## config.mk

```make
export PLATFORM = asap7
export DESIGN_NAME = clock_group_reset_sequencer_flat
export DESIGN_NICKNAME = d
export VERILOG_FILES = /design/src/rtl/clock_group_reset_sequencer_if.sv /design/src/rtl/clock_group_reset_sequencer.sv /design/src/flat_wrapper.sv
export SDC_FILE = /design/constraint.sdc
export NUM_CORES = 1
export LEC_CHECK = 0
export BUFFER_PORTS_ARGS = -buffer_cell BUFx2_ASAP7_75t_R
export CELL_PAD_IN_SITES_DETAIL_PLACEMENT = 1
export CELL_PAD_IN_SITES_GLOBAL_PLACEMENT = 1
export CORE_MARGIN = 1
export CORE_UTILIZATION = 42
export CORNER = TC
export CTS_CLUSTER_DIAMETER = 40
export DETAILED_ROUTE_END_ITERATION = 12
export PLACE_DENSITY = 0.79
export SYNTH_ARGS = -nofsm -noshare
export SYNTH_HDL_FRONTEND = slang
export SYNTH_SLANG_ARGS = --single-unit
export TNS_END_PERCENT = 1
```

## constraint.sdc

```tcl
# times in ps, capacitances in fF
create_clock -name clock -period 630 [get_ports clock]
set_clock_uncertainty 15 [all_clocks]
set_input_delay 126 -clock clock [delete_from_list [all_inputs] [get_ports clock]]
set_output_delay 126 -clock clock [all_outputs]
set_load 0.5 [all_outputs]
```

## src/rtl/clock_group_reset_sequencer_if.sv

```systemverilog
// Request channel for re-resetting one clock domain at runtime, plus the sequencer busy flag.
interface clock_group_reset_sequencer_if;
  logic       io_req_valid;
  logic       io_req_ready;
  logic [2:0] io_req_domain;
  logic       io_busy;

  modport master (
    output io_req_valid,
    output io_req_domain,
    input  io_req_ready,
    input  io_busy
  );

  modport slave (
    input  io_req_valid,
    input  io_req_domain,
    output io_req_ready,
    output io_busy
  );
endinterface

```

## src/rtl/clock_group_reset_sequencer.sv

```systemverilog
// Per-domain clock-enable dividers and staggered, tick-aligned domain reset release.
// Runtime single-domain re-reset handshake is built only when CLOCK_GROUP_SEQ_REQ_EN is defined.
module clock_group_reset_sequencer #(
  parameter int N_DOMAINS = 7,
  parameter int DIV_W     = 4,
  parameter int HOLD      = 16,
  parameter int STAGGER   = 8
) (
  input  logic                         clock,
  input  logic                         reset,
  input  logic [N_DOMAINS*DIV_W-1:0]   io_divisor,
  clock_group_reset_sequencer_if.slave req_if,
  output logic [N_DOMAINS-1:0]         auto_out_clock_en,
  output logic [N_DOMAINS-1:0]         auto_out_reset
);

  localparam int CW = $clog2(HOLD + N_DOMAINS * STAGGER + 2) + 1;
  localparam logic [CW-1:0]        CYC_ONE   = CW'(1);
  localparam logic [CW-1:0]        HOLD_LAST = CW'(HOLD - 1);
  localparam logic [CW-1:0]        SLOT0     = CW'(HOLD);
  localparam logic [CW-1:0]        STAG_C    = CW'(STAGGER);
  localparam logic [2:0]           LAST_IDX  = 3'(N_DOMAINS - 1);
  localparam logic [N_DOMAINS-1:0] BIT0      = N_DOMAINS'(1);
  localparam logic [DIV_W-1:0]     DIV_ONE   = DIV_W'(1);

  typedef enum logic [1:0] {
    ST_HOLD,
    ST_RELEASE,
    ST_RUN,
    ST_DOM_HOLD
  } state_t;

  state_t               state_q, state_d;
  logic [N_DOMAINS-1:0] rst_q, rst_d;
  logic [DIV_W-1:0]     cnt_q [N_DOMAINS];
  logic [DIV_W-1:0]     cnt_d [N_DOMAINS];
  logic [CW-1:0]        cyc_q, cyc_d;
  logic [CW-1:0]        slot_q, slot_d;
  logic [2:0]           idx_q, idx_d;
  logic                 busy_q, busy_d;
  logic                 ready_q, ready_d;
  logic [N_DOMAINS-1:0] force_zero;
  logic [N_DOMAINS-1:0] clock_en;
  logic [N_DOMAINS-1:0] idx_mask;

`ifdef CLOCK_GROUP_SEQ_REQ_EN
  localparam int HW = $clog2(HOLD + 1) + 1;
  localparam logic [HW-1:0] HOLD_H   = HW'(HOLD);
  localparam logic [HW-1:0] HOLD_ONE = HW'(1);
  localparam logic [3:0]    NDOM4    = 4'(N_DOMAINS);

  logic [2:0]           dom_q, dom_d;
  logic [HW-1:0]        hold_q, hold_d;
  logic                 req_fire;
  logic                 dom_ok;
  logic [N_DOMAINS-1:0] req_mask;
  logic [N_DOMAINS-1:0] dom_mask;

  assign req_fire = req_if.io_req_valid & ready_q;
  assign dom_ok   = ({1'b0, req_if.io_req_domain} < NDOM4);
  assign req_mask = BIT0 << req_if.io_req_domain;
  assign dom_mask = BIT0 << dom_q;
`else
  logic unused_req;
  assign unused_req = ^{req_if.io_req_valid, req_if.io_req_domain};
`endif

  // Each divider reloads only when it reaches zero, so a new divisor waits for the next tick.
  for (genvar gi = 0; gi < N_DOMAINS; gi++) begin : g_div
    logic [DIV_W-1:0] div_field;
    assign div_field    = io_divisor[gi*DIV_W +: DIV_W];
    assign clock_en[gi] = (cnt_q[gi] == '0) & ~reset;
    assign cnt_d[gi]    = force_zero[gi]       ? '0 :
                          (cnt_q[gi] == '0)    ? div_field :
                                                 cnt_q[gi] - DIV_ONE;
  end

  assign idx_mask = BIT0 << idx_q;

  always_comb begin
    state_d    = state_q;
    rst_d      = rst_q;
    cyc_d      = cyc_q;
    slot_d     = slot_q;
    idx_d      = idx_q;
    force_zero = '0;
`ifdef CLOCK_GROUP_SEQ_REQ_EN
    dom_d      = dom_q;
    hold_d     = hold_q;
`endif
    case (state_q)
      ST_HOLD: begin
        cyc_d = cyc_q + CYC_ONE;
        if (cyc_q == HOLD_LAST) state_d = ST_RELEASE;
      end
      ST_RELEASE: begin
        if (cyc_q != '1) cyc_d = cyc_q + CYC_ONE;
        // Only the next domain in index order may release, so a later early tick is ignored.
        if ((cyc_q >= slot_q) && |(clock_en & idx_mask)) begin
          rst_d  = rst_q & ~idx_mask;
          slot_d = slot_q + STAG_C;
          idx_d  = idx_q + 3'd1;
          if (idx_q == LAST_IDX) state_d = ST_RUN;
        end
      end
`ifdef CLOCK_GROUP_SEQ_REQ_EN
      ST_RUN: begin
        if (req_fire && dom_ok) begin
          rst_d      = rst_q | req_mask;
          force_zero = req_mask;
          dom_d      = req_if.io_req_domain;
          hold_d     = '0;
          state_d    = ST_DOM_HOLD;
        end
      end
      ST_DOM_HOLD: begin
        if (hold_q != HOLD_H) hold_d = hold_q + HOLD_ONE;
        if ((hold_q == HOLD_H) && |(clock_en & dom_mask)) begin
          rst_d   = rst_q & ~dom_mask;
          state_d = ST_RUN;
        end
      end
`endif
      default: ;
    endcase
    busy_d = (state_d != ST_RUN);
`ifdef CLOCK_GROUP_SEQ_REQ_EN
    ready_d = (state_d == ST_RUN);
`else
    ready_d = 1'b0;
`endif
  end

  always_ff @(posedge clock) begin
    if (reset) begin
      state_q <= ST_HOLD;
      rst_q   <= '1;
      cnt_q   <= '{default: '0};
      cyc_q   <= '0;
      slot_q  <= SLOT0;
      idx_q   <= '0;
      busy_q  <= 1'b1;
      ready_q <= 1'b0;
`ifdef CLOCK_GROUP_SEQ_REQ_EN
      dom_q   <= '0;
      hold_q  <= '0;
`endif
    end else begin
      state_q <= state_d;
      rst_q   <= rst_d;
      cnt_q   <= cnt_d;
      cyc_q   <= cyc_d;
      slot_q  <= slot_d;
      idx_q   <= idx_d;
      busy_q  <= busy_d;
      ready_q <= ready_d;
`ifdef CLOCK_GROUP_SEQ_REQ_EN
      dom_q   <= dom_d;
      hold_q  <= hold_d;
`endif
    end
  end

  assign auto_out_clock_en = clock_en;
  assign auto_out_reset    = rst_q;
  assign req_if.io_busy      = busy_q;
  assign req_if.io_req_ready = ready_q;

endmodule

```

## src/flat_wrapper.sv

```systemverilog
// flat-port wrapper written by rule: the top's interface ports become plain ports
module clock_group_reset_sequencer_flat 
#(
  parameter int N_DOMAINS = 7,
  parameter int DIV_W     = 4,
  parameter int HOLD      = 16,
  parameter int STAGGER   = 8
)
  (clock, reset, io_divisor, auto_out_clock_en, auto_out_reset, req_if_io_req_valid, req_if_io_req_domain, req_if_io_req_ready, req_if_io_busy);
  clock_group_reset_sequencer_if req_if_i ();
  input  logic clock;
  input  logic reset;
  input  logic [N_DOMAINS*DIV_W-1:0] io_divisor;
  output logic [N_DOMAINS-1:0] auto_out_clock_en;
  output logic [N_DOMAINS-1:0] auto_out_reset;
  input wire logic [$bits(req_if_i.io_req_valid)-1:0] req_if_io_req_valid;
  input wire logic [$bits(req_if_i.io_req_domain)-1:0] req_if_io_req_domain;
  output wire logic [$bits(req_if_i.io_req_ready)-1:0] req_if_io_req_ready;
  output wire logic [$bits(req_if_i.io_busy)-1:0] req_if_io_busy;
  assign req_if_i.io_req_valid = req_if_io_req_valid;
  assign req_if_i.io_req_domain = req_if_io_req_domain;
  assign req_if_io_req_ready = req_if_i.io_req_ready;
  assign req_if_io_busy = req_if_i.io_busy;
  clock_group_reset_sequencer #(.N_DOMAINS(N_DOMAINS), .DIV_W(DIV_W), .HOLD(HOLD), .STAGGER(STAGGER)) u_core (.clock(clock), .reset(reset), .io_divisor(io_divisor), .req_if(req_if_i), .auto_out_clock_en(auto_out_clock_en), .auto_out_reset(auto_out_reset));
endmodule
```

# Word-level counts from Yosys, hierarchy flattened

Cells that the tools add are included.
W data, S select, Z words.

Latch bits: 0
Register bits after elaboration: 57
ROM bits: 0
RAM bits: 0
Memories: 0
Output and inout bits: 16
Word-level logic and storage cells: 68

Eq/ne operators: 6
Bitwise operators: 11
Mux-type cells: 13
Shifts and indexed selects: 1
Add/sub/neg operators: 10
Divide/modulo/power cells: 0
$lt $le $gt $ge: 1
Reductions and logical operators: 13
$mul: 0

Operator list:

| operator              | number |
|---|---|
| $logic_not A4 Y1      | 7 |
| $mux W4               | 7 |
| $sub A4 B1 Y4 const B | 7 |
| $pmux W8 S2           | 1 |
| $and A7 B7 Y7         | 2 |
| $add A8 B1 Y8 const B | 1 |
| $add A8 B4 Y8 const B | 1 |
| $eq A8 B4 Y1 const B  | 1 |
| $ge A8 B8 Y1          | 1 |
| $mux W8               | 1 |
| $ne A8 B8 Y1 const B  | 1 |
| $and A1 B1 Y1         | 7 |
| $not A7 Y7            | 1 |
| $reduce_or A7 Y1      | 1 |
| $shl A1 B3 Y7 const A | 1 |
| $mux W2               | 3 |
| $pmux W2 S2           | 1 |
| $reduce_and A2 Y1     | 2 |
| $add A3 B1 Y3 const B | 1 |
| $eq A3 B3 Y1 const B  | 1 |
| $eq A2 B1 Y1 const B  | 1 |
| $logic_not A2 Y1      | 1 |
| $ne A2 B1 Y1 const B  | 1 |
| $ne A2 B2 Y1 const B  | 1 |
| 3 further kinds       | 3 |

# Longest topological paths before layout

Gate-level depths: netlist of run 1.

Word-level depth: 8
Depth in mapped cells: 7
Gate-level depth less buffers: 6

# Worst setup path before layout of run 1

Ideal clock, no wire load.

Kind: input to output
Start: input port reset
End: output port auto_out_clock_en[2]
Cell stages on the path: 4
Required time: 489.0 ps
Slack: 248.2 ps
Buffers on the path: 2
Arrival: 240.8 ps
Path through: INVx1 > BUFx2 > BUFx2 > AND4x1

Longest elaborated chain between the ends: 2

RTL lines:

| what          | line                              | text |
|---|---|---|
| from (decl)   | flat_wrapper.sv:12                | `input logic reset;` |
| $not A1 Y1    | clock_group_reset_sequencer.sv:72 | `assign clock_en[gi] = (cnt_q[gi] == '0) & ~reset;` |
| $and A1 B1 Y1 | clock_group_reset_sequencer.sv:72 |  |
| to (decl)     | flat_wrapper.sv:14                | `output logic [N_DOMAINS-1:0] auto_out_clock_en;` |

No other way between the ends.

# Worst setup path in the final report of run 1

Start: input port reset
End: output port auto_out_clock_en[3]

Same word-level chain as after synthesis.

==> reports/results.ini, run 1 <==
[status]
status = completed

[pwr]
seq_power_share_pct = 54.2
vdd_ir_drop_max_mv = 1.38
power.density_nw_per_um2 = 5140
swShare_pct = 28.4
leakagePower_nw = 38.7
power.switching_w = 0.0000667
p_int_w = 0.000168
p_comb_share_pct = 23.5
clkPwrFrac_pct = 22.3

[clock_network]
cts.clk_slew.worst_paths_ps = 46
cts_resized = 0
htreeDepth = 2
postCtsSetupBuffers = 0
numClockSinks = 54
cts_buffers = 5
cts_hold_buffers = 0
insertion_delay_ps = 58
clockRootBuffer = BUFx2
ctsLongestPathBuffers = 2
cts_tree = done

[drt]
wl_per_cell_microns = 1.62
first_pass_iters = 3
drt.antenna.violating_nets = 0
drtIter0Drc = 66
routed-wl-m3_microns = 315
wl_m2_microns = 294
vias = 2787
vias_per_cell = 6.60
route.m4.wl_microns = 50
wl_microns = 683
drcViolationCount = 0

[timing]
hold_ws_ps = 44.9
finalSetupViolations = 0
tightest_slew_ps = 108
slew_headroom_pct = 66.2
tns_ps = 0
rsz0062_at_grt = false
period_minus_slack_ps = 458
fmax_mhz = 2180
hold_violations = 0
fin_crit_sh_pct = 72.7
drv_slew = 0
layout_setup_ws_ps = 172

[layout]
fin_nets = 384
layout_common_cells = 54 x DFFHQNx1, 49 x BUFx2, 40 x INVx1, 31 x OA21x2, 21 x NOR2x1
multi_input_area_sq_um = 21.8
nFillCells = 652
antenna_cells = 0
final_layout_size_suffix_gt1_share_pct = 38.3
final_common_cell = DFFHQNx1
regArea_sq_um = 15.7
area_growth_pct = 11.8

[setup_path]
cp_max_fo = 33
crit_chain = BUFx2 -> INVx1 -> BUFx3 -> AND4x1 -> BUFx2
worst_path_most_repeated_cell = BUFx2
crit_required_ps = 489
critPathKind = primary input to primary output
cp_data_arrival_time_ps = 317
path_buf_inv = 4
slowest_stage = BUFx3
path_delay_family = buffers and inverters
end_kind = primary output
cp_slowest_stage_delay_ps = 52
start_kind = primary input

[yosys]
yosys.area.top_type_share_pct = 38.6
ys_types = 36
synthArstFlopShare_pct = 0
syn-cell-area_sq_um = 40.8
ys.flop_type = DFFHQNx1
synth_cells = 315
ys_ff_latch = 54
syn_nets = 349
synth_area_leaders = DFFHQNx1 39%, OA21x2 7.8%, AND4x1 4.5%
synth.yosys.seq_area_share_pct = 38.6
post_synth.cell_area_avg_sq_um = 0.129
yosys_warnings = 1
yosys.area.top_type = DFFHQNx1

[job]
drv_cap = 0

[placement]
dp_hpwl_microns = 513
place_ws_ps = 150
gp_congestion = 0.526
io_buffers = 44

[die]
core_area_sq_um = 95.0
design.die.area_sq_um = 140
initial_core_util_pct = 42.9
die_w_microns = 11.9
num_rows = 36
fp.dieH_microns = 11.9
ioPinCount = 50

[global_routing]
grt_pass1_vias = 2743
grt_first_pass_wirelength_mm = 1.17
grtUsageTotal_pct = 6.18
grt_max_degree = 34
overflow = 0

[min_path]
hold_path.class = register to register

cells by family (layout without fill, tap and decap cells):
family / after synthesis / in the layout / synth area share (%)
other cells: 1 / 1 / 0.107
compound gates: 79 / 79 / 23.7
buf+inv: 58 / 93 / 7.79
simple gates: 119 / 119 / 28.2
xor+xnor: 4 / 4 / 1.57
flops: 54 / 54 / 38.6
per-stage QoR:
| stage | util (%) | area [sq um] | cells | total power, W |
|---|---|---|---|---|
| after floorplan | - | 40.8 | 315 | 0.000178 |
| after global placement | 47.2 | 44.8 | 415 | 0.000187 |
| after detailed placement | 47.2 | 44.8 | 415 | 0.000187 |
| after CTS | 48.0 | 45.6 | 422 | 0.000236 |
| after global routing | 48.0 | 45.6 | 422 | 0.000242 |
| final | 48.0 | 45.6 | 422 | 0.000235 |
area by class of cell:
cell class / count / share of cell area, %
multi-input cells: 202 / 47.8
flip-flops and latches: 54 / 34.5
repair buffers: 46 / 7.42
well taps: 72 / 4.60
inverters: 40 / 3.84
clock buffers: 7 / 1.69
tie cells: 1 / 0.0959
cells in the mapped netlist (2+ instances only):
| cell type | count |
|---|---|
| AOI22x1 | 2 |
| NOR2x1 | 21 |
| AND5x1 | 3 |
| AO211x2 | 2 |
| OA21x2 | 31 |
| BUFx2 | 14 |
| OA22x2 | 5 |
| AND4x1 | 18 |
| AND2x2 | 15 |
| AND3x1 | 12 |
| DFFHQNx1 | 54 |
| AOI21x1 | 10 |
| XNOR2x2 | 2 |
| OA211x2 | 12 |
| NOR3x1 | 2 |
| AO21x1 | 7 |
| INVx1 | 40 |
| OR5x1 | 6 |
| OR4x1 | 4 |
| NAND2x1 | 16 |
| BUFx3 | 3 |
| AOI221x1 | 2 |
| OR2x2 | 5 |
| XOR2x2 | 2 |
| OR3x1 | 13 |
| AOI211x1 | 3 |
| OA31x2 | 2 |
flip-flops by register name (all words and copies together), names as in the netlist:
register and flops:
u_core.idx_q 3, u_core.auto_out_reset 7, u_core.slot_q 5, u_core.cnt_q 28, u_core.req_if.io_busy 1, u_core.cyc_q 8, u_core.state_q 2
path summary, 6_finish.rpt:
check / start / to / slack [ps] / cells after the start
max: reset / auto_out_clock_en[3] / 172 / 5
min: u_core.cnt_q[0]$_SDFF_PP0_ / u_core.cnt_q[0]$_SDFF_PP0_ / 45 / 1
max reg2reg: u_core.idx_q[0]$_SDFFE_PP0P_ / u_core.state_q[0]$_SDFF_PP0_ / 272 / 6
min reg2reg: u_core.cnt_q[0]$_SDFF_PP0_ / u_core.cnt_q[0]$_SDFF_PP0_ / 45 / 1
worst reg2reg max path, delay by kind of cell, from the launching register on:
family	cells	stage delay [ps]
AO/OA/AOI/OAI	3	100
buffers and inverters	1	43
AND/OR/NAND/NOR	2	101
flip-flops	1	101
power groups by stage:
stage	Sequential (W)	Combinational, W	Clock [W]
after detailed placement	0.000132	0.0000555	0
final	0.000127	0.0000552	0.0000524
after global placement	0.000132	0.0000548	0
after floorplan	0.000128	0.0000499	0
after CTS	0.000127	0.0000556	0.0000531
after global routing	0.000128	0.0000580	0.0000561
per-layer routing:
layer	part of all wire [%]	track usage, %
M2	43	14.3
M3	46	11.9
M4	7.3	2.73
M5	3.4	1.33
M6	0	0
M7	0	0
Note: power is estimated with default switching activity, not from simulation.
==> run 2: changes to the inputs <==
CORE_UTILIZATION = 41   (was 42)
PLACE_DENSITY = 0.8   (was 0.79)
clock period = 380 ps   (was 630 ps; I/O delays follow)
==> run 2 against run 1 <==
Clock power up 58%. Wire length up 6.9%. Total power up 66%. Register-to-register slack worse by 220 ps. Largest cell class unchanged. Highest routed layer unchanged.
==> reports/results.ini, run 2 (synthesis results as in run 1) <==
[global_routing]
grt_first_pass_wirelength_mm = 1.25  ; +6.9%
grt_pass1_vias = 2891  ; +5.4%
overflow = 0  ; unchanged
grt_max_degree = 25  ; -26%
grtUsageTotal_pct = 6.31  ; +0.13 points

[clock_network]
numClockSinks = 54  ; unchanged
cts_buffers = 5  ; unchanged
clockRootBuffer = BUFx2
cts_tree = done
insertion_delay_ps = 60  ; +2 ps
ctsLongestPathBuffers = 2  ; unchanged
cts_hold_buffers = 0  ; unchanged
cts.clk_slew.worst_paths_ps = 49  ; +3 ps
htreeDepth = 2  ; unchanged
postCtsSetupBuffers = 0  ; unchanged
cts_resized = 0  ; unchanged

[drt]
vias_per_cell = 6.62  ; +0.27%
drcViolationCount = 0  ; unchanged
drt.antenna.violating_nets = 0  ; unchanged
vias = 2874  ; +3.1%
wl_per_cell_microns = 1.68  ; +3.9%
drtIter0Drc = 71  ; +7.6%
first_pass_iters = 2  ; -1
wl_microns = 730  ; +6.9%

[setup_path]
path_buf_inv = 0  ; -4
end_kind = register
cp_data_arrival_time_ps = 360  ; +43 ps
r2r_cells = 6  ; unchanged
start_kind = register
crit_chain = AND4x1 -> AO31x2 -> OA31x2 -> AOI211x1 -> OR3x2 -> AOI221x1
cp_slowest_stage_delay_ps = 78  ; +26 ps
slowest_stage = DFFHQNx1
critPathKind = register to register
cp_max_fo = 7  ; -79%
path_delay_family = compound AO/OA/AOI/OAI gates
worst-path-stages = 6  ; +1
crit_required_ps = 408  ; -81 ps

[pwr]
power.density_nw_per_um2 = 8390  ; +63%
swShare_pct = 29.4  ; +0.94 points
vdd_ir_drop_max_mv = 2.05  ; +48%
leakagePower_nw = 40.3  ; +4.1%
design_power_total_w = 0.000390  ; +66%
p_int_w = 0.000276  ; +64%
clkPwrFrac_pct = 21.2  ; -1.1 points
p_comb_share_pct = 25.5  ; +2.0 points
power.switching_w = 0.000115  ; +72%
seq_power_share_pct = 53.3  ; -0.9 points

[placement]
dp_hpwl_microns = 556  ; +8.3%
gp_congestion = 0.516  ; -1.9%
io_buffers = 44  ; unchanged

[min_path]
holdPathStages = 3  ; +2
hold_path.class = primary input to register

[timing]
fin_crit_sh_pct = 87.3
hold_violations = 0  ; unchanged
slew_headroom_pct = 74.6  ; +8.3 points
finalSetupViolations = 0  ; unchanged
rsz0062_at_grt = false
tns_ps = 0  ; unchanged
tightest_slew_ps = 81.4  ; -26.7 ps
drv_slew = 0  ; unchanged
fmax_mhz = 3010
period_minus_slack_ps = 332

[layout]
fin_nets = 395  ; +2.9%
layout_common_cells = 54 x DFFHQNx1, 50 x BUFx2, 40 x INVx1, 31 x OA21x2, 21 x NOR2x1
final_common_cell = DFFHQNx1
final_layout_size_suffix_gt1_share_pct = 40.3  ; +2.0 points
area_growth_pct = 14.1
largest_register_ff_count = 28  ; unchanged
regMostFlops = u_core.cnt_q
antenna_cells = 0  ; unchanged

[die]
ioPinCount = 50  ; unchanged
die_w_microns = 12.0  ; +1.0%
fp.dieH_microns = 12.0  ; +1.0%
design.die.area_sq_um = 143  ; +2.0%
initial_core_util_pct = 42.2  ; -0.70 points
num_rows = 36  ; unchanged
core_area_sq_um = 96.6  ; +1.7%

[job]
drv_cap = 0  ; unchanged

[status]
status = completed

-- run 2: cell count changes in the layout (fill, tap and decap cells not counted), sizes merged --
cell and delta:
BUF +11, INV +1
-- run 2: tightest hold or removal path: stages --
cell and delay, ps:
BUFx2 15, AND4x1 15, OA21x2 22
-- run 2: power groups by stage --
stage | logic (W) | clock network [W] | registers, W
after floorplan | 0.0000827 | 0 | 0.000212
final | 0.0000995 | 0.0000828 | 0.000208
after global routing | 0.000105 | 0.0000885 | 0.000210
after CTS | 0.000100 | 0.0000844 | 0.000208
after detailed placement | 0.0000999 | 0 | 0.000216
after global placement | 0.0000985 | 0 | 0.000216
-- run 2: final cells by class --
type,instances,area (sq um)
clock buffers,7,0.642
clock inverters,1,0.102
fillers,665,50.0
inverters,40,1.75
multi-input cells,202,21.8
flip-flops and latches,54,15.7
well taps,72,2.10
tie cells,1,0.0437
repair buffers,57,4.34
-- run 2: per-stage QoR --
| stage | setup slack [ps] | instances | hold slack, ps | instance area [sq um] | util (%) |
|---|---|---|---|---|---|
| 3_3_place_gp | 21.3 | 426 | 45.5 | 45.8 | 47.4 |
| 5_1_grt | 37.7 | 434 | 28.0 | 46.5 | 48.2 |
| 3_5_place_dp | 17.8 | 426 | 46.0 | 45.8 | 47.4 |
| 6_report | 48.2 | 434 | 31.2 | 46.5 | 48.2 |
| 2_1_floorplan | 70.3 | 315 | 43.4 | 40.8 | - |
| 4_1_cts | 47.0 | 434 | 29.5 | 46.5 | 48.2 |
-- run 2: per-layer routing --
layer | routed length (microns) | GRT usage, %
M2 | 310 | 14.0
M3 | 348 | 12.5
M4 | 44 | 2.21
M5 | 27 | 2.09
M6 | 0 | 0
M7 | 0 | 0
-- run 2: worst paths after layout --
kind / from / endpoint / slack (ps)
min reg2reg: u_core.cnt_q[4]$_SDFF_PP0_ / u_core.cnt_q[4]$_SDFF_PP0_ / 45
max reg2reg: u_core.cnt_q[27]$_SDFF_PP0_ / u_core.idx_q[0]$_SDFFE_PP0P_ / 48
min: io_divisor[3] / u_core.cnt_q[27]$_SDFF_PP0_ / 31
max: u_core.cnt_q[27]$_SDFF_PP0_ / u_core.idx_q[0]$_SDFFE_PP0P_ / 48
